`src/rtl/stage_buffer_pkg.sv`:
```
// stage_buffer_pkg: default widths, NOP control value and payload bundle shared by the stage buffer
package stage_buffer_pkg;

    localparam int WORD_W_DEF = 16;
    localparam int BYTE_W_DEF = 8;
    localparam int FWD_W_DEF  = 4;
    localparam int CTRL_W_DEF = 4;

    localparam logic [CTRL_W_DEF-1:0] CTRL_NOP = '0;

    typedef struct packed {
        logic [WORD_W_DEF-1:0] word;
        logic [BYTE_W_DEF-1:0] byte_f;
        logic [FWD_W_DEF-1:0]  fwd;
        logic [CTRL_W_DEF-1:0] ctrl;
    } payload_t;

endpackage

```
`src/rtl/stage_buffer_entry.sv`:
```
// stage_buffer_entry: one payload register with load enable, valid flag and synchronous clear
module stage_buffer_entry #(
    parameter int W = 32
) (
    input  logic         clk,
    input  logic         rst_n,
    input  logic         clr,
    input  logic         ld,
    input  logic         full_d,
    input  logic [W-1:0] d,
    output logic [W-1:0] q,
    output logic         full
);

    // reset wipes payload and flag; clear empties the entry but keeps its payload visible
    always_ff @(posedge clk) begin
        if (!rst_n) begin
            q    <= '0;
            full <= 1'b0;
        end else begin
            if (ld)
                q <= d;
            full <= clr ? 1'b0 : full_d;
        end
    end

endmodule

```
`src/rtl/stage_buffer.sv`:
```
// stage_buffer: two-entry skid buffer with registered in_ready, flush and occupancy count
module stage_buffer
    import stage_buffer_pkg::*;
#(
    parameter int WORD_W = WORD_W_DEF,
    parameter int BYTE_W = BYTE_W_DEF,
    parameter int FWD_W  = FWD_W_DEF,
    parameter int CTRL_W = CTRL_W_DEF
) (
    input  logic              C,
    input  logic              R,
    input  logic [WORD_W-1:0] IW,
    input  logic [BYTE_W-1:0] IB,
    input  logic [FWD_W-1:0]  IF,
    input  logic [CTRL_W-1:0] IC,
    input  logic              in_valid,
    output logic              in_ready,
    input  logic              flush,
    output logic [WORD_W-1:0] OW,
    output logic [BYTE_W-1:0] OB,
    output logic [FWD_W-1:0]  OF,
    output logic [CTRL_W-1:0] OC,
    output logic              out_valid,
    input  logic              out_ready,
    output logic [1:0]        level
);

    localparam int PW = WORD_W + BYTE_W + FWD_W + CTRL_W;

    logic [PW-1:0] in_p, m_d, m_q, s_q;
    logic          m_full, s_full, m_full_d, s_full_d, m_ld, s_ld, acc, xfer, rdy;

    assign in_p = {IW, IB, IF, IC};

    // steering: skid refills main on drain, otherwise input goes to main when it frees up, else to skid
    always_comb begin
        acc      = in_valid & rdy;
        xfer     = m_full & out_ready;
        m_ld     = ~flush & ((xfer & s_full) | (acc & (xfer | ~m_full)));
        m_d      = s_full ? s_q : in_p;
        s_ld     = ~flush & acc & m_full & ~xfer;
        m_full_d = m_full ? (~xfer | s_full | acc) : acc;
        s_full_d = s_full ? ~xfer : s_ld;
    end

    stage_buffer_entry #(.W(PW)) u_main (
        .clk    (C),
        .rst_n  (R),
        .clr    (flush),
        .ld     (m_ld),
        .full_d (m_full_d),
        .d      (m_d),
        .q      (m_q),
        .full   (m_full)
    );

    stage_buffer_entry #(.W(PW)) u_skid (
        .clk    (C),
        .rst_n  (R),
        .clr    (flush),
        .ld     (s_ld),
        .full_d (s_full_d),
        .d      (in_p),
        .q      (s_q),
        .full   (s_full)
    );

    // in_ready is registered from the next skid state so out_ready never reaches it combinationally
    always_ff @(posedge C) begin
        if (!R)
            rdy <= 1'b0;
        else
            rdy <= flush | ~s_full_d;
    end

    assign in_ready     = rdy;
    assign out_valid    = m_full;
    assign {OW, OB, OF} = m_q[PW-1:CTRL_W];
    assign OC           = m_full ? m_q[CTRL_W-1:0] : CTRL_W'(CTRL_NOP);
    assign level        = {1'b0, m_full} + {1'b0, s_full};

endmodule

```
`config.mk`:
```
export PLATFORM = asap7
export DESIGN_NAME = stage_buffer
export DESIGN_NICKNAME = d
export VERILOG_FILES = /design/src/rtl/stage_buffer_pkg.sv /design/src/rtl/stage_buffer_entry.sv /design/src/rtl/stage_buffer.sv
export SDC_FILE = /design/constraint.sdc
export NUM_CORES = 1
export LEC_CHECK = 0
export BUFFER_PORTS_ARGS = -buffer_cell BUFx2_ASAP7_75t_R
export CAP_MARGIN = 20
export CORE_ASPECT_RATIO = 0.5
export CORE_MARGIN = 1
export CORE_UTILIZATION = 40
export CORNER = BC
export DETAILED_ROUTE_END_ITERATION = 16
export SYNTH_ARGS = -nofsm -noshare
export SYNTH_HDL_FRONTEND = slang
export SYNTH_SLANG_ARGS = --single-unit
export TNS_END_PERCENT = 30
```
`constraint.sdc`:
```
# times in ps, capacitances in fF
create_clock -name C -period 200 [get_ports C]
set_input_delay 10 -clock C [delete_from_list [all_inputs] [get_ports C]]
set_output_delay 10 -clock C [all_outputs]
set_load 1 [all_outputs]
```
== Word-level counts from Yosys, hierarchy flattened ==
Index checks and enable logic that the tools add are counted.
Storage, ports and cells
  register bits after elaboration: 67
  latch bits: 0
  bits in writable memories: 0
  ROM bits: 0
  bits of input ports: 37
  output and inout port bits: 36
  memories kept: 0
Operators by class
  add/subtract/negate cells: 1
  multipliers: 0
  div/mod/pow operators: 0
  order comparisons: 0
  equal/unequal tests: 0
  shift-type cells: 0
  mux-type cells: 4
  bitwise logic cells: 18
  reductions and logical operators: 1
Operators by type and width (number)
  32-bit 2-to-1 mux: 1
  1-bit bitwise AND: 8
  1-bit NOT: 5
  1-bit bitwise OR: 5
  4-bit 2-to-1 mux: 1
  1-bit by 1-bit adder with 2-bit output: 1
  1-bit 2-to-1 mux: 2
  2-bit OR reduction: 1

== Logic depth before layout (Yosys ltp) ==
Gate-level depths: netlist of the first run.
  word-level depth: 7
  gate-level depth with buffers: 8

== Cells and area by module ==
Synthesis of the first run repeated with hierarchy kept, for this count alone.
Second synthesis, totals
  cell total of the unflattened synthesis: 440
  area total of the unflattened synthesis: 50.840 um^2
Modules (own cells, without submodules)
  stage_buffer_entry: times used 2, cells an instance 174, area each 21.301 um^2
  stage_buffer: times used 1, cells an instance 92, area each 8.238 um^2

== Worst setup path before layout of the first run ==
Ideal clock, no wire load.
  path type: register to register
  start point: register u_skid.full
  end point: register u_main.q[28]
  arrival: 155.2 ps
  data required time: 185.0 ps
  path slack: 29.8 ps
  stages on the path, launching flop included: 7
  buffers on the path: 2
  clock period less this slack: 170.2 ps
  cells stage by stage: DFFHQNx1 -> BUFx2 -> BUFx3 -> NOR2x1 -> AO21x1 -> AND4x1 -> AO21x2
On the way
  cells in the longest elaborated chain, start to end: 3
  elaborated cells between the ends (all ways): 4
  those cells by class: mux (1); bitwise (3)
Ends and longest elaborated chain
  start, declared: line stage_buffer_entry.sv:12  | output logic full
  start signal, assigned: line stage_buffer_entry.sv:23  | full <= clr ? 1'b0 : full_d;
  1-bit bitwise AND: line stage_buffer.sv:39  | m_ld = ~flush & ((xfer & s_full) | (acc & (xfer | ~m_full)));
  1-bit bitwise OR: line stage_buffer.sv:39
  1-bit bitwise AND: line stage_buffer.sv:39
  end signal, assigned: line stage_buffer_entry.sv:18  | q <= '0;
  end signal, assigned: line stage_buffer_entry.sv:22  | q <= d;
  end, declared: line stage_buffer_entry.sv:11  | output logic [W-1:0] q,
Parallel ways exist; a longest one is shown, timed or not.
A chain may end at the register's enable or synchronous reset.

== Final worst setup path of the first run ==
  start point: register u_main.full
  end point: register u_main.q[0]
On the way
  cells in the longest elaborated chain, start to end: 5
  elaborated cells between the ends (all ways): 7
  those cells by class: bitwise (7)
Ends and longest elaborated chain (line)
  start, declared: stage_buffer_entry.sv:12
  start signal, assigned: stage_buffer_entry.sv:23
  1-bit bitwise AND / 1-bit NOT (equally long branches): stage_buffer.sv:38, stage_buffer.sv:39
  1-bit bitwise OR: stage_buffer.sv:39
  1-bit bitwise AND: stage_buffer.sv:39
  1-bit bitwise OR *: stage_buffer.sv:39
  1-bit bitwise AND *: stage_buffer.sv:39
Every way passes the cells marked *; elsewhere a longest branch is shown, timed or not.

==> results of run 1 <==
## state kept, by name (all words and copies together) (netlist names)
signal / count
in_ready: 1
u_main.full: 1
u_skid.q: 32
u_main.q: 32
u_skid.full: 1
## area by class of cell
| type | count | area share, % |
|---|---|---|
| Multi-Input combinational cell | 240 | 38.5 |
| Sequential cell | 67 | 32.7 |
| Timing Repair Buffer | 153 | 20.1 |
| Clock buffer | 14 | 3.10 |
| Tap cell | 56 | 2.73 |
| Inverter | 35 | 2.56 |
| Clock inverter | 2 | 0.244 |
## per-layer routing
| layer | routed length (um) | share of wire [%] | vias to the layer above |
|---|---|---|---|
| M4 | 69 | 7.4 | 56 |
| M7 | 0 | 0 | - |
| M2 | 400 | 43 | 1900 |
| M5 | 51 | 5.4 | 0 |
| M1 | - | - | 1526 |
| M6 | 0 | 0 | 0 |
| M3 | 414 | 44 | 143 |
## worst max-delay path by stage
stage,startpoint,end,slack (ps),cells after the start
2_1_floorplan,u_skid.full$_SDFF_PP0_,u_main.q[28]$_SDFFE_PN0P_,30,6
3_3_place_gp,u_main.full$_SDFF_PP0_,u_main.q[0]$_SDFFE_PN0P_,12,4
3_5_place_dp,u_main.full$_SDFF_PP0_,u_main.q[0]$_SDFFE_PN0P_,10,4
4_1_cts,u_skid.full$_SDFF_PP0_,level[0],13,3
5_1_grt,u_main.full$_SDFF_PP0_,u_main.q[0]$_SDFFE_PN0P_,4,4
6_report,u_main.full$_SDFF_PP0_,u_main.q[0]$_SDFFE_PN0P_,13,4
## report_power, final
part / switching (mW) / leakage, nW / internal (mW) / total (mW)
clock network: 0.190 / 1.64 / 0.237 / 0.426
logic: 0.0609 / 25.7 / 0.0738 / 0.135
registers: 0.00489 / 11.1 / 0.518 / 0.523
## placed cells by master (no fill, tap or decap), drive strengths merged
cell type,Yosys,layout
BUF,63,167
DFFHQN,67,67
AO21,63,63
NOR2,40,40
INV,35,37
OA211,33,33
NAND2,32,32
AND2,30,30
AND4,28,28
AOI21,3,3
AND3,3,3
OA21,3,3
XOR2,1,1
OR5,1,1
AND5,1,1
OR3,1,1
AO221,1,1
## worst max-delay path: stages (launching register included)
cell and delay [ps]:
DFFHQNx1 51, NOR2x1 21, NOR2x2 25, NAND2x2 46, OA211x2 33
## cell families (layout without fill, tap and decap cells)
| group | Yosys count | after routing | share of synthesized area, % |
|---|---|---|---|
| DFF | 67 | 67 | 39.8 |
| and+or+nand+nor | 136 | 136 | 25.5 |
| AOI/OAI and AO/OA | 103 | 103 | 21.0 |
| xor gates and xnor gates | 1 | 1 | 0.327 |
| buffers and inverters | 98 | 204 | 13.3 |
## through the flow
| step | worst slack [ps] | hold slack [ps] |
|---|---|---|
| 4_1_cts | 12.8 | 2.46 |
| 3_5_place_dp | 10.3 | 33.5 |
| 5_1_grt | 3.70 | 3.06 |
| 2_1_floorplan | 29.8 | 18.9 |
| 3_3_place_gp | 12.2 | 33.6 |
| 6_report | 13.3 | 4.63 |
## repair_timing
action,in CTS,in global routing
hold endpoints to repair,55,0
hold buffers,68,0
resized for setup,0,0
setup endpoints to repair,0,0
==> flow_metrics.tcl, run 1 <==
set metrics [dict create \
    status "completed" \
    drive_gt1_share_pct 49.1 \
    final_cells 567 \
    post_synth_num_cell_types 22 \
    numCtsBuffers 9 \
    grt_max_degree 67 \
    dieHeight_um 9.83 \
    yosysSeqAreaShare_pct 39.8 \
    ys_ff_latch 67 \
    slew_headroom_pct 73.4 \
    hold_depth 4 \
    min_from "in_valid" \
    arrival_ps 225 \
    max_freq_mhz 5360 \
    cts.sinks 67 \
    grt_pass1_wl_mm 1.57 \
    avgSynthCellArea_um2 0.121 \
    grt_pass1_vias 3562 \
    cts_tree "built" \
    final_util_pct 50.7 \
    vias 3625 \
    required_ps 238 \
    top_usage_layer "M2" \
    reg2reg_depth 4 \
    post-dp-hpwl_um 610 \
    ioPinCount 73 \
    power_density_nw_per_um2 18100 \
    fill_cells 661 \
    maxSlewViolCount 0 \
    r2r_end "u_main.q[0]$_SDFFE_PN0P_" \
    routed_wl_um 936 \
    worstMarginPinSlew_ps 85.2 \
    postCtsSetupBuffers 0 \
    final_area_um2 59.8 \
    holdPathEnd "u_skid.q[0]$_SDFFE_PN0P_" \
    use_m4_pct 3.04 \
    crit_path_start_kind "flop" \
    ys_warn_count 1 \
    grt_overflow 0 \
    syn_inst 405 \
    ys_top_cells_by_count "DFFHQNx1, AO21x1, BUFx2, NOR2x1, INVx1" \
    peakVddDrop_v 0.00530 \
    synth_ff_type "DFFHQNx1" \
    finClkSkew_ps 2.29 \
    netlist.top_cell.by_area "DFFHQNx1" \
    place_congestion 0.533 \
    path_clk_slew_ps 17 \
    drt.antenna.violating_nets 0 \
    worst-r2r-setup-slack_ps 13 \
    synth_nets 442 \
    hold_violations 0 \
    end_kind "flop" \
    drt_iter0_drc 80 \
    maxCapViolCount 0 \
    period_minus_slack_ps 187 \
    multi_input_area_um2 23.0 \
    die_area_um2 174 \
    clk_path_buf_depth 2 \
    die_width_um 17.7 \
    gr-usage-m2_pct 15.8 \
    yosysTopAreaCellShare_pct 39.8 \
    core_area_um2 118 \
    syn_area_um2 49.1 \
    critPathKind "reg -> reg" \
    total_power_mw 1.08 \
    clkLatencyLatePin_ps 46 \
    dpl_cell_area_um2 52.8 \
    async_reset_ff_share_pct 0 \
    hold_class "in -> reg" \
    antenna_cells 0 \
    synth.most_common_cell "DFFHQNx1" \
    row_count 28 \
    fin_crit_sh_pct 93.3 \
    cp_max_fo 29 \
    place_inst 483 \
    root_buffer "BUFx4" \
    syn_to_final_growth_pct 21.8 \
    drc 0 \
    p_leak_nw 38.4 \
    r2r-start "u_main.full$_SDFF_PP0_" \
    fin_setup_tns_ps 0 \
    start_util_pct 41.6 \
    dr.pass1.iters 4 \
    grt_usage_pct 6.94 \
    yosys-top-cells-area "DFFHQNx1, AO21x1, OA211x2" \
    wl_per_cell_um 1.65 \
    nNetsFinal 543 \
    portBuffers 72 \
    regArea_um2 19.6 \
    finalSetupViolCount 0 \
    htreeDepth 3 \
    use_m3_pct 12.4 \
    avgViaCountPerCell 6.39 \
    rsz0062_at_grt "false" \
]
Power figures use the tool's default switching activity.
==> inputs of run 2 (changes only) <==
--- a/config.mk
+++ b/config.mk
@@ -12,6 +12,7 @@
 export CORE_UTILIZATION = 40
 export CORNER = BC
 export DETAILED_ROUTE_END_ITERATION = 16
+export PLACE_DENSITY = 0.69
 export SYNTH_ARGS = -nofsm -noshare
 export SYNTH_HDL_FRONTEND = slang
 export SYNTH_SLANG_ARGS = --single-unit
==> constraint.sdc (replaced) <==
# times in ps, capacitances in fF
create_clock -name C -period 200 [get_ports C]
set_input_delay 10 -clock C [delete_from_list [all_inputs] [get_ports C]]
set_output_delay 10 -clock C [all_outputs]
set_load 10 [all_outputs]
==> run 2 against run 1 <==
Compared with the run above: sequential share of layout area up 0.25 points; via count down 0.77%; flip-flop and latch count unchanged; critical path depth down 1.
==> flow_metrics.tcl, run 2 (synthesized netlist as in run 1, its figures left out) <==
set metrics [dict create \
    power_density_nw_per_um2 18500 \
    finalSetupViolCount 0 \
    critPathTopFamily "buffers and inverters" \
    slowest_stage "DFFHQNx2" \
    drc 0 \
    dr.pass1.iters 3 \
    cts_resized 0 \
    status "completed" \
    grt_overflow 0 \
    syn_to_final_growth_pct 20.9 \
    root_buffer "BUFx4" \
    core_area_um2 118 \
    grt_usage_pct 6.64 \
    htreeDepth 3 \
    row_count 28 \
    dieHeight_um 9.83 \
    routed_wl_um 905 \
    fin_crit_sh_pct 95.2 \
    clkLatencyLatePin_ps 46 \
    finClkSkew_ps 3.05 \
    slew_headroom_pct 74.9 \
    drt.antenna.violating_nets 0 \
    hold_class "in -> reg" \
    path_buf_inv 2 \
    period_minus_slack_ps 190 \
    nNetsFinal 543 \
    place_congestion 0.563 \
    reg_top3 "u_main.q (32), u_skid.q (32)" \
    fin_hold_ws_ps 6.24 \
    p_leak_nw 37.4 \
    critPathKind "reg -> out" \
    end_kind "output port" \
    die_area_um2 174 \
    worstMarginPinSlew_ps 80.3 \
    clk_path_buf_depth 2 \
    portBuffers 72 \
    grt_pass1_vias 3600 \
    vias 3597 \
    arrival_ps 180 \
    hold_violations 0 \
    hold_buffers 68 \
    peakVddDrop_v 0.00485 \
    max_freq_mhz 5250 \
    ioPinCount 73 \
    final_cell_mix "BUFx2, DFFHQNx1, AO21x1, NOR2x1, INVx1" \
    dp_slack_ps 25.1 \
    start_util_pct 41.6 \
    drive_gt1_share_pct 49.1 \
    antenna_cells 0 \
    finalWorstSetupSlack_ps 9.53 \
    post-dp-hpwl_um 605 \
    cp_slowest_stage_delay_ps 51 \
    drt_iter0_drc 75 \
    cts.sinks 67 \
    crit_path_start_kind "flop" \
    cp_max_fo 15 \
    numCtsBuffers 9 \
    grt_max_degree 52 \
    cts_tree "built" \
    fin_setup_tns_ps 0 \
    required_ps 190 \
    die_width_um 17.7 \
    rsz0062_at_grt "false" \
    layout_commonest_cell "BUFx2" \
    path_clk_slew_ps 17 \
    postCtsSetupBuffers 0 \
    path_cells "BUFx3, XOR2x2, BUFx2" \
    maxSlewViolCount 0 \
    wl_per_cell_um 1.60 \
    avgViaCountPerCell 6.34 \
    grt_pass1_wl_mm 1.51 \
    maxCapViolCount 0 \
]
==> run 2: tightest hold or removal path, delay by kind of cell <==
family	cells	cell delay [ps]
and+or+nand+nor	2	30
AOI/OAI and AO/OA	1	12
buffers and inverters	1	13
==> run 2: area by class of cell <==
cell class | instances | area [um2]
inverters | 35 | 1.53
flip-flops and latches | 67 | 19.6
well taps | 56 | 1.63
fillers | 644 | 58.7
clock buffers | 16 | 1.95
repair buffers | 153 | 11.6
multi-input cells | 240 | 23.0
==> run 2: per-stage QoR <==
step           utilization (%)  cells  power (mW)  instance area (um2)
2_1_floorplan                -    405       0.650                 49.1
3_3_place_gp              44.4    483       0.674                 52.4
3_5_place_dp              44.4    483       0.675                 52.4
4_1_cts                   50.3    567        1.11                 59.3
5_1_grt                   50.3    567        1.13                 59.3
6_report                  50.3    567        1.10                 59.3
==> run 2: metal layers <==
metal	global-route usage (%)	vias to the layer above	wire length (um)	part of all wire, %
M7	0	-	0	0
M6	0	0	0	0
M5	2.71	0	49	5.4
M4	2.67	58	74	8.2
M3	13.0	164	426	47
M2	14.1	1849	354	39
M1	-	1526	-	-
==> run 2: path summary, 6_finish.rpt <==
kind / end / from / slack [ps] / depth (start not counted)
hold / removal: u_skid.q[0]$_SDFFE_PN0P_ / in_valid / 6 / 4
setup / recovery: level[0] / u_skid.full$_SDFF_PP0_ / 10 / 3
setup reg to reg: u_skid.q[14]$_SDFFE_PN0P_ / u_main.full$_SDFF_PP0_ / 26 / 4
hold reg to reg: u_main.q[2]$_SDFFE_PN0P_ / u_main.q[2]$_SDFFE_PN0P_ / 50 / 2
==> run 2: power breakdown <==
part	switching, mW	internal (mW)	total [mW]
Combinational	0.0879	0.0729	0.161
Clock	0.176	0.238	0.414
Sequential	0.00496	0.518	0.523
==> inputs of run 3 (changes only) <==
--- a/config.mk
+++ b/config.mk
@@ -5,14 +5,14 @@
 export SDC_FILE = /design/constraint.sdc
 export NUM_CORES = 1
 export LEC_CHECK = 0
-export BUFFER_PORTS_ARGS = -buffer_cell BUFx2_ASAP7_75t_R
 export CAP_MARGIN = 20
 export CORE_ASPECT_RATIO = 0.5
 export CORE_MARGIN = 1
-export CORE_UTILIZATION = 40
+export CORE_UTILIZATION = 63
 export CORNER = BC
 export DETAILED_ROUTE_END_ITERATION = 16
-export PLACE_DENSITY = 0.69
+export DONT_BUFFER_PORTS = 1
+export PLACE_DENSITY = 0.88
 export SYNTH_ARGS = -nofsm -noshare
 export SYNTH_HDL_FRONTEND = slang
 export SYNTH_SLANG_ARGS = --single-unit
==> run 3 against run 2 <==
Compared with the run above: hold slack got worse by 4.0 ps; critical path depth rose by 2; sequential share of layout area rose by 1.8 points; first-iteration DRC count rose by 15%; maximum frequency fell by 2.2%; critical endpoint is now u_skid.q[19]$_SDFFE_PN0P_; largest cell class unchanged.
==> flow_metrics.tcl, run 3 (synthesized netlist as in run 1, its figures left out) <==
set metrics [dict create \
    grt_overflow 0 \
    fin_crit_sh_pct 97.4 \
    r2r_end "u_skid.q[19]$_SDFFE_PN0P_" \
    wirelength_m2_um 317 \
    fin_setup_tns_ps 0 \
    avgViaCountPerCell 7.08 \
    finClkSkew_ps 2.98 \
    grt_usage_pct 10.2 \
    final_util_pct 76.3 \
    grt_pass1_wl_mm 1.56 \
    m3_length_um 461 \
    drt_iter0_drc 86 \
    fin_hold_ws_ps 2.25 \
    path_cells "OR5x2, BUFx6f, NAND2x1, OA211x2, BUFx2" \
    die_width_um 14.5 \
    critPathKind "reg -> reg" \
    dieHeight_um 8.24 \
    cp_slowest_stage_delay_ps 54 \
    path_clk_slew_ps 16 \
    cts.sinks 67 \
    fill_cells 376 \
    post-dp-hpwl_um 557 \
    drt.antenna.violating_nets 0 \
    arrival_ps 233 \
    dpl_cell_area_um2 46.9 \
    worst-r2r-setup-slack_ps 5 \
    period_minus_slack_ps 195 \
    required_ps 238 \
    antenna_cells 0 \
    postCtsSetupBuffers 0 \
    path_buf_inv 2 \
    endpoint "u_skid.q[19]$_SDFFE_PN0P_" \
    slowest_stage "DFFHQNx1" \
    critPathTopFamily "simple AND/OR/NAND/NOR gates" \
    status "completed" \
    drc 0 \
    htreeDepth 3 \
    final_cell_mix "BUFx2, DFFHQNx1, AO21x1, NOR2x1, INVx1" \
    cp-startpoint "u_main.full$_SDFF_PP0_" \
    wl_per_cell_um 1.83 \
    rsz0062_at_grt "false" \
    total_power_mw 1.05 \
    p_leak_nw 36.3 \
    start_util_pct 66.5 \
    portBuffers 0 \
    clk_path_buf_depth 2 \
    finalSetupViolCount 0 \
    row_count 22 \
    place_inst 397 \
    place_congestion 0.530 \
    final_area_um2 56.3 \
    grt_max_degree 96 \
    drive_gt1_share_pct 45.0 \
    dp_slack_ps 18.6 \
    routed_wl_um 947 \
    nNetsFinal 505 \
    reg_top3 "u_main.q (32), u_skid.q (32)" \
    finalWorstSetupSlack_ps 5.29 \
    path_depth 5 \
    syn_to_final_growth_pct 14.7 \
    end_kind "flop" \
    root_buffer "BUFx4" \
    die_area_um2 119 \
    max_freq_mhz 5140 \
    clkLatencyLatePin_ps 47 \
    maxCapViolCount 0 \
    dr.pass1.iters 3 \
    cp_max_fo 35 \
    wl_m4_um 121 \
    hold_violations 0 \
    ioPinCount 73 \
    cts_tree "built" \
    slew_headroom_pct 17.8 \
    layout_commonest_cell "BUFx2" \
    peakVddDrop_v 0.00759 \
    numCtsBuffers 9 \
    hold_class "in -> reg" \
    power_density_nw_per_um2 18700 \
    cts_resized 0 \
    hold_buffers 101 \
    r2r-start "u_main.full$_SDFF_PP0_" \
    crit_path_start_kind "flop" \
    core_area_um2 73.8 \
    reg2reg_depth 5 \
    grt_pass1_vias 3490 \
    worstMarginPinSlew_ps 263 \
    final_cells 517 \
    maxSlewViolCount 0 \
    vias 3660 \
]
-- run 3: changes by cell type in the layout (fill, tap and decap cells not counted) --
| cell | change |
|---|---|
| BUFx3 | -1 |
| BUFx4f | +1 |
| BUFx12 | -1 |
| BUFx24 | +1 |
| BUFx6f | -2 |
| BUFx2 | -36 |
-- run 3: final cells by class --
type	instances	area, um2	area share [%]
multi-input combinational	240	23.0	40.9
sequential	67	19.6	34.7
tap	44	1.28	2.28
inverter	35	1.53	2.72
clock buffer	16	1.84	3.26
timing repair buffer	115	9.07	16.1
-- run 3: per-layer routing --
metal / GRT usage (%) / part of all wire [%] / up-vias
M7: 0 / 0 / -
M6: 0 / 0 / 0
M5: 3.50 / 4.9 / 0
M4: 5.33 / 13 / 51
M3: 20.8 / 49 / 271
M2: 20.1 / 33 / 1888
M1: - / - / 1450
-- run 3: worst min path at each step --
stage               startpoint                        end  slack, ps  cells past startpoint
floorplan                flush     u_skid.full$_SDFF_PP0_         19                      2
global placement             R   u_main.q[3]$_SDFFE_PN0P_         17                      1
detailed placement           R   u_main.q[3]$_SDFFE_PN0P_         19                      1
CTS                      IW[7]  u_skid.q[23]$_SDFFE_PN0P_         -4                      3
global route             IC[3]   u_main.q[3]$_SDFFE_PN0P_        0.9                      4
finish                   IC[3]   u_main.q[3]$_SDFFE_PN0P_          2                      4
-- run 3: worst min-delay path, delay by kind of cell --
kind / cells / cell delay (ps)
buf+inv: 1 / 12
compound gates: 2 / 27
simple gates: 1 / 11
-- run 3: where the power goes --
| group | switching (mW) | leakage, nW | internal (mW) |
|---|---|---|---|
| Clock | 0.174 | 1.45 | 0.217 |
| Combinational | 0.0834 | 23.8 | 0.0569 |
| Sequential | 0.00516 | 11.1 | 0.519 |
| Total | 0.262 | 36.3 | 0.792 |
